==> src/rtl/mem_port_arbiter.sv <==
// Two-requester round-robin arbiter in front of a single-outstanding memory port.
// Define ARB_TIMEOUT_EN to add a TIMEOUT_CYCLES watchdog that completes a stalled access with err.
module mem_port_arbiter #(
    parameter int unsigned XLEN           = 32,
    parameter int unsigned TIMEOUT_CYCLES = 255
) (
    input  logic            core_clk_i,
    input  logic            core_reset_i,
    input  logic            r0_req_i,
    input  logic            r0_we_i,
    input  logic [XLEN-1:0] r0_addr_i,
    input  logic [XLEN-1:0] r0_wdata_i,
    output logic            r0_ack_o,
    output logic [XLEN-1:0] r0_rdata_o,
    output logic            r0_err_o,
    input  logic            r1_req_i,
    input  logic            r1_we_i,
    input  logic [XLEN-1:0] r1_addr_i,
    input  logic [XLEN-1:0] r1_wdata_i,
    output logic            r1_ack_o,
    output logic [XLEN-1:0] r1_rdata_o,
    output logic            r1_err_o,
    output logic [XLEN-1:0] mem_addr_o,
    output logic [XLEN-1:0] mem_write_data_o,
    output logic            mem_read_en_o,
    output logic            mem_write_en_o,
    input  logic [XLEN-1:0] mem_read_data_i,
    input  logic            mem_done_i,
    output logic            busy_o
);

    localparam logic [1:0] StIdle  = 2'd0;
    localparam logic [1:0] StIssue = 2'd1;
    localparam logic [1:0] StWait  = 2'd2;
    localparam logic [1:0] StResp  = 2'd3;

    if (TIMEOUT_CYCLES == 0 || TIMEOUT_CYCLES > 255) begin : g_bad_timeout
        $error("TIMEOUT_CYCLES must be in 1..255");
    end

    logic [1:0]      state_q, state_d;
    logic            gnt_q, gnt_d;
    logic            last_q, last_d;
    logic            we_q, we_d;
    logic [XLEN-1:0] addr_q, addr_d;
    logic [XLEN-1:0] wdata_q, wdata_d;
    logic [XLEN-1:0] rdata_q, rdata_d;
    logic            resp;

`ifdef ARB_TIMEOUT_EN
    localparam logic [7:0] TimeoutLimit = 8'(TIMEOUT_CYCLES);
    logic [7:0] cnt_q, cnt_d;
    logic       err_q, err_d;
`endif

    always_comb begin
        state_d = state_q;
        gnt_d   = gnt_q;
        last_d  = last_q;
        we_d    = we_q;
        addr_d  = addr_q;
        wdata_d = wdata_q;
        rdata_d = rdata_q;
`ifdef ARB_TIMEOUT_EN
        cnt_d   = cnt_q;
        err_d   = err_q;
`endif
        case (state_q)
            StIdle: begin
                if (r0_req_i || r1_req_i) begin
                    // On a tie the requester that did not win last time goes first.
                    gnt_d   = (r0_req_i && r1_req_i) ? ~last_q : r1_req_i;
                    we_d    = gnt_d ? r1_we_i    : r0_we_i;
                    addr_d  = gnt_d ? r1_addr_i  : r0_addr_i;
                    wdata_d = gnt_d ? r1_wdata_i : r0_wdata_i;
                    rdata_d = '0;
                    state_d = StIssue;
`ifdef ARB_TIMEOUT_EN
                    cnt_d   = '0;
                    err_d   = 1'b0;
`endif
                end
            end
            StIssue, StWait: begin
                if (mem_done_i) begin
                    rdata_d = we_q ? '0 : mem_read_data_i;
                    state_d = StResp;
                end else begin
                    state_d = StWait;
`ifdef ARB_TIMEOUT_EN
                    cnt_d = cnt_q + 8'd1;
                    if (cnt_d == TimeoutLimit) begin
                        err_d   = 1'b1;
                        rdata_d = '0;
                        state_d = StResp;
                    end
`endif
                end
            end
            StResp: begin
                last_d  = gnt_q;
                state_d = StIdle;
            end
            default: state_d = StIdle;
        endcase
    end

    always_ff @(posedge core_clk_i or posedge core_reset_i) begin
        if (core_reset_i) begin
            state_q <= StIdle;
            gnt_q   <= 1'b0;
            last_q  <= 1'b1;
            we_q    <= 1'b0;
            addr_q  <= '0;
            wdata_q <= '0;
            rdata_q <= '0;
`ifdef ARB_TIMEOUT_EN
            cnt_q   <= '0;
            err_q   <= 1'b0;
`endif
        end else begin
            state_q <= state_d;
            gnt_q   <= gnt_d;
            last_q  <= last_d;
            we_q    <= we_d;
            addr_q  <= addr_d;
            wdata_q <= wdata_d;
            rdata_q <= rdata_d;
`ifdef ARB_TIMEOUT_EN
            cnt_q   <= cnt_d;
            err_q   <= err_d;
`endif
        end
    end

    assign resp             = (state_q == StResp);
    assign busy_o           = (state_q != StIdle);
    assign r0_ack_o         = resp & ~gnt_q;
    assign r1_ack_o         = resp & gnt_q;
    assign r0_rdata_o       = r0_ack_o ? rdata_q : '0;
    assign r1_rdata_o       = r1_ack_o ? rdata_q : '0;
    assign mem_read_en_o    = (state_q == StIssue) & ~we_q;
    assign mem_write_en_o   = (state_q == StIssue) & we_q;
    assign mem_addr_o       = addr_q;
    assign mem_write_data_o = wdata_q;

`ifdef ARB_TIMEOUT_EN
    assign r0_err_o = r0_ack_o & err_q;
    assign r1_err_o = r1_ack_o & err_q;
`else
    assign r0_err_o = 1'b0;
    assign r1_err_o = 1'b0;
`endif

endmodule

==> config.mk <==
export PLATFORM = asap7
export DESIGN_NAME = mem_port_arbiter
export DESIGN_NICKNAME = d
export VERILOG_FILES = /design/src/rtl/mem_port_arbiter.sv
export SDC_FILE = /design/constraint.sdc
export NUM_CORES = 1
export LEC_CHECK = 0
export ABC_AREA = 1
export BUFFER_PORTS_ARGS = -buffer_cell BUFx4_ASAP7_75t_R
export CAP_MARGIN = 5
export CORE_AREA = 1 1 19.3 19.5
export CORNER = TC
export CTS_BUF_LIST = BUFx2_ASAP7_75t_R BUFx4_ASAP7_75t_R BUFx8_ASAP7_75t_R
export DETAILED_ROUTE_END_ITERATION = 10
export DIE_AREA = 0 0 20.3 20.5
export PLACE_DENSITY = 0.59
export SYNTH_ARGS = -nofsm -noshare
export SYNTH_HDL_FRONTEND = slang
export SYNTH_SLANG_ARGS = --single-unit
==> constraint.sdc <==
# times in ps, capacitances in fF
create_clock -name core_clk_i -period 440 [get_ports core_clk_i]
set_clock_uncertainty 10 [all_clocks]
set_input_delay 0 -clock core_clk_i [delete_from_list [all_inputs] [get_ports core_clk_i]]
set_output_delay 0 -clock core_clk_i [all_outputs]
set_load 0.5 [all_outputs]
Word level (Yosys, flattened, before mapping)
Cells that the tools add are included.
W data, S select, Z words.
{"block": "totals", "regBits": 101, "wordCells": 40, "in_bits": 167, "out_inout_bits": 135}
{"block": "op_classes", "n_reduce_logical": 8, "eq_ne": 5, "bitwise": 7, "mux": 13}
{"cell": "$mux W32", "count": 7}
{"cell": "$pmux W32 S2", "count": 1}
{"cell": "$pmux W2 S3", "count": 1}
{"cell": "$and A1 B1 Y1", "count": 4}
{"cell": "$eq A2 B2 Y1 const B", "count": 2}
{"cell": "$ne A2 B2 Y1 const B", "count": 2}
{"cell": "$reduce_bool A2 Y1", "count": 2}
{"cell": "$mux W1", "count": 3}
{"cell": "$not A1 Y1", "count": 3}
{"cell": "$reduce_and A3 Y1", "count": 1}
{"cell": "$eq A2 B1 Y1 const B", "count": 1}
{"cell": "$logic_not A2 Y1", "count": 1}
{"cell": "$mux W2", "count": 1}
{"cell": "$reduce_and A2 Y1", "count": 1}
{"cell": "$reduce_or A2 Y1", "count": 1}
{"cell": "$logic_and A1 B1 Y1", "count": 1}
{"cell": "$logic_or A1 B1 Y1", "count": 1}

Longest topological paths before layout
Gate-level depths: netlist (run 1).
{"block": "logic_depth", "depth_word": 4, "mapped_depth": 8, "mapped_depth_nobuf": 5}

Least setup slack after synthesis (run 1)
OpenSTA, ideal clock, no wires.
{"block": "synth_timing", "path_kind": "register to register", "startpoint": "register state_q[0]", "endpoint": "register addr_q[0], in the netlist mem_addr_o[0]", "required_ps": 405.7, "period_less_slack_ps": 239.3, "path_slack_ps": 200.7, "stages_incl_launch_ff": 9, "setup_time_ps": 24.3, "arrival_time_ps": 205.0, "n_path_buf": 3, "path_cell_list": "DFFASRHQNx1 BUFx4f NAND2x2 NOR2x2 INVx3 BUFx6f BUFx6f NAND2x1 OAI21x1"}
{"block": "synth_between", "elab_chain_len": 2}
{"item": "start: declaration", "line_no": "41", "text": "logic [1:0] state_q, state_d;"}
{"item": "start signal: assignment", "line_no": "110", "text": "state_q <= StIdle;"}
{"item": "start signal: assignment", "line_no": "122", "text": "state_q <= state_d;"}
{"item": "$logic_not A2 Y1", "line_no": "68", "text": "case (state_q)"}
{"item": "$reduce_and A2 Y1 (no source line)"}
{"item": "end signal: assignment", "line_no": "126", "text": "addr_q <= addr_d;"}
{"item": "end: declaration", "line_no": "45", "text": "logic [XLEN-1:0] addr_q, addr_d;"}
Every way passes these cells.
A chain may end at the register's enable or synchronous reset.

Worst setup path in the final report (run 1)
{"block": "layout_timing", "startpoint": "register state_q[0]", "endpoint": "output r0_rdata_o[24]"}
{"block": "layout_between", "elab_chain_len": 3}
{"item": "$eq A2 B2 Y1", "line_no": "136", "text": "assign resp = (state_q == StResp);"}
{"item": "$and A1 B1 Y1", "line_no": "138", "text": "assign r0_ack_o = resp & ~gnt_q;"}
{"item": "$mux W32", "line_no": "140", "text": "assign r0_rdata_o = r0_ack_o ? rdata_q : '0;"}
{"item": "end: declaration", "line_no": "14", "text": "output logic [XLEN-1:0] r0_rdata_o,"}
Every way passes these cells.

==> results of run 1 <==
cells by family (layout without fill, tap and decap cells):
| logic type | Yosys count | count (layout) | share of synthesized area [%] |
|---|---|---|---|
| xor+xnor | 1 | 1 | 0.162 |
| simple gates | 272 | 272 | 24.2 |
| flops | 101 | 101 | 38.6 |
| other cells | 2 | 103 | 0.0881 |
| compound gates | 229 | 229 | 26.9 |
| fa+ha+maj | 1 | 1 | 0.132 |
| buf+inv | 165 | 997 | 9.99 |
cells in the final DEF, fill, tap and decap left out, drive strengths merged:
master	n
OAI21	131
NAND2	103
NAND3	1
INV	109
TIELO	2
MAJ	1
DFFASRHQN	101
AND2	64
AOI21	97
NOR2	104
XOR2	1
CKINVDC	2
AO21	1
TIEHI	101
BUF	886
area by class of cell:
class / count / area share [%]
tie: 103 / 2.54
clock inverter: 7 / 0.632
inverter: 104 / 2.62
multi-input combinational: 503 / 28.7
tap: 136 / 2.23
clock buffer: 9 / 0.517
timing repair buffer: 877 / 41.2
sequential: 101 / 21.6
state kept, by name, summed over array words and instances, names as in the netlist:
register and flops:
state_q 2, rdata_q 32, mem_write_data_o 32, gnt_q 1, last_q 1, we_q 1, mem_addr_o 32
worst max-delay path, cell delays in order, from the launching register on:
cell	delay [ps]
DFFASRHQNx1	95
INVx1	30
NAND2x1	23
NOR2x1	98
AND2x2	47
BUFx4	24
layer usage:
layer	global-route usage, %	wire length [um]
M7	0	0
M6	0	0
M5	3.51	171
M4	4.71	351
M3	16.5	1550
M2	17.0	1070
stage by stage:
step / instances / hold slack (ps) / setup slack (ps)
5_1_grt: 1840 / -39.3 / 1.66
4_1_cts: 1533 / -55.8 / 25.3
2_1_floorplan: 872 / -2.44 / 44.9
3_5_place_dp: 1261 / 23.2 / 106
3_3_place_gp: 1261 / 22.9 / 111
6_report: 1840 / -36.5 / 26.2
report_power, final:
| part | total [mW] | switching, mW | internal, mW |
|---|---|---|---|
| combinational | 1.56 | 0.780 | 0.775 |
| sequential | 0.530 | 0.0476 | 0.482 |
| clock | 0.155 | 0.107 | 0.0473 |
| total | 2.24 | 0.935 | 1.30 |
how the worst max path moves through the flow:
stage | from | endpoint | depth (start not counted)
2_1_floorplan | core_reset_i | last_q | 1
3_3_place_gp | state_q[0] | mem_addr_o[23] | 6
3_5_place_dp | state_q[0] | mem_addr_o[0] | 6
4_1_cts | state_q[0] | r0_rdata_o[24] | 5
5_1_grt | state_q[0] | r0_rdata_o[24] | 5
6_report | state_q[0] | r0_rdata_o[24] | 5
==> results.yml, run 1 <==
detailed_routing:
  antenna_left: 0
  drtPass1Iterations: 3
  post_drt_via_cell_ratio: 5.64
  wire_per_inst_um: 1.71
  drt-total-wl_um: 3140
  drt_iter0_markers: 173
  drc: 0
  num_vias: 10400
hold_path:
  hold_start: "r0_wdata_i[7]"
  hold_path_end: "mem_write_data_o[7]"
  hold_path.class: "primary input to flop"
  hold_depth: 4
final_layout:
  nFillCells: 1759
  multiInputGateArea_sq_um: 51.0
  design_area_sq_um: 178
  fin_nets: 1866
  regArea_sq_um: 38.3
  utilization_pct: 53.0
  num_antenna_cells: 0
  drive_gt1_share_pct: 56.6
  syn2layout_area_growth_pct: 79.0
logic_synthesis:
  synthTopCellsByCount: "131 x OAI21x1, 103 x INVx1, 103 x NOR2x1"
  synthArstFlopShare_pct: 100
  synth_warnings: 1
  syn_area_sq_um: 99.2
  yosysTopAreaCell: "DFFASRHQNx1"
  syn_avg_cell_area_sq_um: 0.129
  yosysSeqAreaShare_pct: 38.6
  ys.flop_type: "DFFASRHQNx1"
  syn_inst: 771
  ys_ff_latch: 101
  synth_area_leaders: "DFFASRHQNx1 39%, OAI21x1 15%, AOI21x1 11%"
  yosys.area.top_type_share_pct: 38.6
  synth_most_common_cell: "OAI21x1"
  synth.distinct_cells: 21
floorplan:
  die_h_um: 20.5
  die-area_sq_um: 416
  rows: 68
  ios: 302
  dieWidth_um: 20.3
  fp.coreArea_sq_um: 335
  start_util_pct: 29.6
placed_design:
  port_buffers: 299
  routabilityCongestion: 0.556
  dp_hpwl_um: 1980
  placed_cell_area_sq_um: 135
cts:
  cts.path.max_buffers: 2
  cts.sink_count: 101
  clockRootBuffer: "BUFx4"
  holdBufCountCts: 256
  clk_latency_ps: 68
  clk_pin_slew_worst_paths_ps: 34
  cts_setup_buffers: 0
  cts_buffers: 9
  cts_tree: "done"
  cts-resized-gates: 0
  htreeDepth: 3
status:
  status: "finished, violations left"
  violations: "hold timing"
setup_path:
  rr_worst_depth: 7
  ff2ff_setup_slack_ps: 70
  end_kind: "output pin"
  cp_max_fo: 34
  cp_data_arrival_time_ps: 404
  timing.rr.start: "state_q[0]"
  critPathRequiredTime_ps: 430
  timing.rr.end: "mem_addr_o[14]"
  start_kind: "flop"
  crit_type: "flop to output pin"
timing:
  setup_viol: 0
  max_slew.worst_pin.slew_ps: 254
  holdWs_ps: -36.5
  hold_viol: 72
  final.period_utilization_pct: 94.0
  relSlewSlack_pct: 20.5
  fin_crit_ps: 414
  grt_setup_unrepaired: "false"
  drv_slew: 0
  setup_tns_ps: 0
  fmax_ghz: 2.42
job:
  cap_violations: 0
pwr:
  ir_worst_vdd_mv: 4.20
  p_leak_nw: 148
  power_mw: 2.24
  power.density_nw_per_um2: 12600
global_routing:
  grt_usage_pct: 8.47
  grt.overflow.total: 0
  grt_max_degree: 70
  grt_pass1_wl_um: 4470
  grt_pass1_vias: 8729
Note: power is estimated with default switching activity, not from simulation.
==> run 2: changes to the inputs <==
- REMOVE_ABC_BUFFERS: default -> 1
==> results.yml, run 2 (synthesized netlist as in run 1, its figures left out) <==
floorplan:
  start_util_pct: 29.6
  dieWidth_um: 20.3
  rows: 68
  fp.coreArea_sq_um: 335
  die-area_sq_um: 416
  die_h_um: 20.5
  ios: 302
cts:
  clockRootBuffer: "BUFx4"
  cts-resized-gates: 0
  clk_pin_slew_worst_paths_ps: 32
  htreeDepth: 3
  cts.sink_count: 101
  cts_setup_buffers: 0
  cts_buffers: 9
  clk_latency_ps: 67
  cts.path.max_buffers: 2
  cts_tree: "done"
placed_design:
  routabilityCongestion: 0.552
  port_buffers: 299
  pre_cts_slack_ps: 105
  place_inst: 1265
  placed_cell_area_sq_um: 135
  dp_hpwl_um: 2070
timing:
  setup_ws_ps: 31.1
  final.period_utilization_pct: 92.9
  fin_crit_ps: 409
  setup_viol: 0
  fmax_ghz: 2.45
  holdWs_ps: 4.00
  hold_viol: 0
  grt_setup_unrepaired: "false"
  drv_slew: 0
  max_slew.worst_pin.slew_ps: 229
  relSlewSlack_pct: 28.5
final_layout:
  final_common_cell: "BUFx2"
  syn2layout_area_growth_pct: 78.1
  fin_nets: 1859
  drive_gt1_share_pct: 56.4
  nFillCells: 1698
  mostFrequentLayoutCells: "554 x BUFx2, 308 x BUFx4, 131 x OAI21x1"
  finalNonFillerCells: 1833
  num_antenna_cells: 0
  design_area_sq_um: 177
setup_path:
  cp_data_arrival_time_ps: 399
  rr_worst_depth: 7
  crit_type: "flop to output pin"
  ff2ff_setup_slack_ps: 87
  timing.rr.start: "state_q[0]"
  start_kind: "flop"
  startpoint: "state_q[0]"
  critPathRequiredTime_ps: 430
  cp_max_fo: 34
  end_kind: "output pin"
  critical_path.endpoint: "r0_rdata_o[7]"
  timing.rr.end: "mem_write_data_o[0]"
detailed_routing:
  antenna_left: 0
  wire_per_inst_um: 1.79
  post_drt_via_cell_ratio: 5.63
  drtPass1Iterations: 3
  drc: 0
  drt_iter0_markers: 123
  num_vias: 10300
  drt-total-wl_um: 3280
hold_path:
  hold_path.class: "primary input to flop"
pwr:
  ir_worst_vdd_mv: 3.77
  power.density_nw_per_um2: 12400
  p_leak_nw: 148
global_routing:
  grt.overflow.total: 0
  grt_pass1_wl_um: 4610
  grt_usage_pct: 8.78
  grt_pass1_vias: 8809
  grt_max_degree: 69
status:
  status: "finished clean"
job:
  cap_violations: 0
[run 2: cell types whose count changed in the layout (fill, tap and decap cells not counted), sizes merged]
cell / change
BUF: -5
CKINVDC: -2
[run 2: critical path: stages (launching register included)]
cell and delay (ps):
DFFASRHQNx1 95, INVx1 30, NAND2x1 23, NOR2x1 98, AND2x2 47, BUFx4 24
[run 2: through the flow]
| step | setup TNS, ps | power, mW | util (%) |
|---|---|---|---|
| finish | 0 | 2.19 | 52.7 |
| global route | 0 | 2.29 | 52.7 |
| CTS | 0 | 2.08 | 46.4 |
| detailed placement | 0 | 1.78 | 40.3 |
| global placement | 0 | 1.77 | 40.3 |
| floorplan | -32856 | 1.41 | - |
[run 2: worst min-delay path by stage]
stage	depth (start not counted)	startpoint	slack (ps)	end
after floorplan	2	r1_addr_i[0]	-2	mem_addr_o[0]
after global placement	3	r1_wdata_i[17]	23	mem_write_data_o[17]
after detailed placement	3	r1_addr_i[29]	23	mem_addr_o[29]
after CTS	5	mem_read_data_i[15]	-45	rdata_q[15]
after global routing	6	r0_addr_i[11]	1	mem_addr_o[11]
final	6	r0_addr_i[11]	4	mem_addr_o[11]
[run 2: repair_timing]
action                                  in CTS  in global routing
endpoints found under the setup margin       0                  0
endpoints found under the hold margin      163                163
hold buffers                               260                292
[run 2: final cells by class]
cell class,instances,area (sq um),area share (%)
flip-flops and latches,101,38.3,21.7
well taps,136,3.97,2.24
tie cells,103,4.51,2.55
repair buffers,870,72.9,41.2
inverters,104,4.65,2.63
clock buffers,11,1.06,0.602
multi-input cells,503,51.0,28.8
clock inverters,5,0.437,0.247
[run 2: routing by layer]
| layer | up-vias | track usage [%] | wire [um] |
|---|---|---|---|
| M1 | 4119 | - | - |
| M2 | 5441 | 18.9 | 1200 |
| M3 | 651 | 16.7 | 1530 |
| M4 | 105 | 5.81 | 458 |
| M5 | 0 | 1.76 | 90 |
| M6 | 0 | 0 | 0 |
| M7 | - | 0 | 0 |
[run 2: power breakdown]
part	switching (mW)	internal, mW	total (mW)
Combinational	0.775	0.739	1.51
Sequential	0.0485	0.482	0.531
Clock	0.101	0.0472	0.148
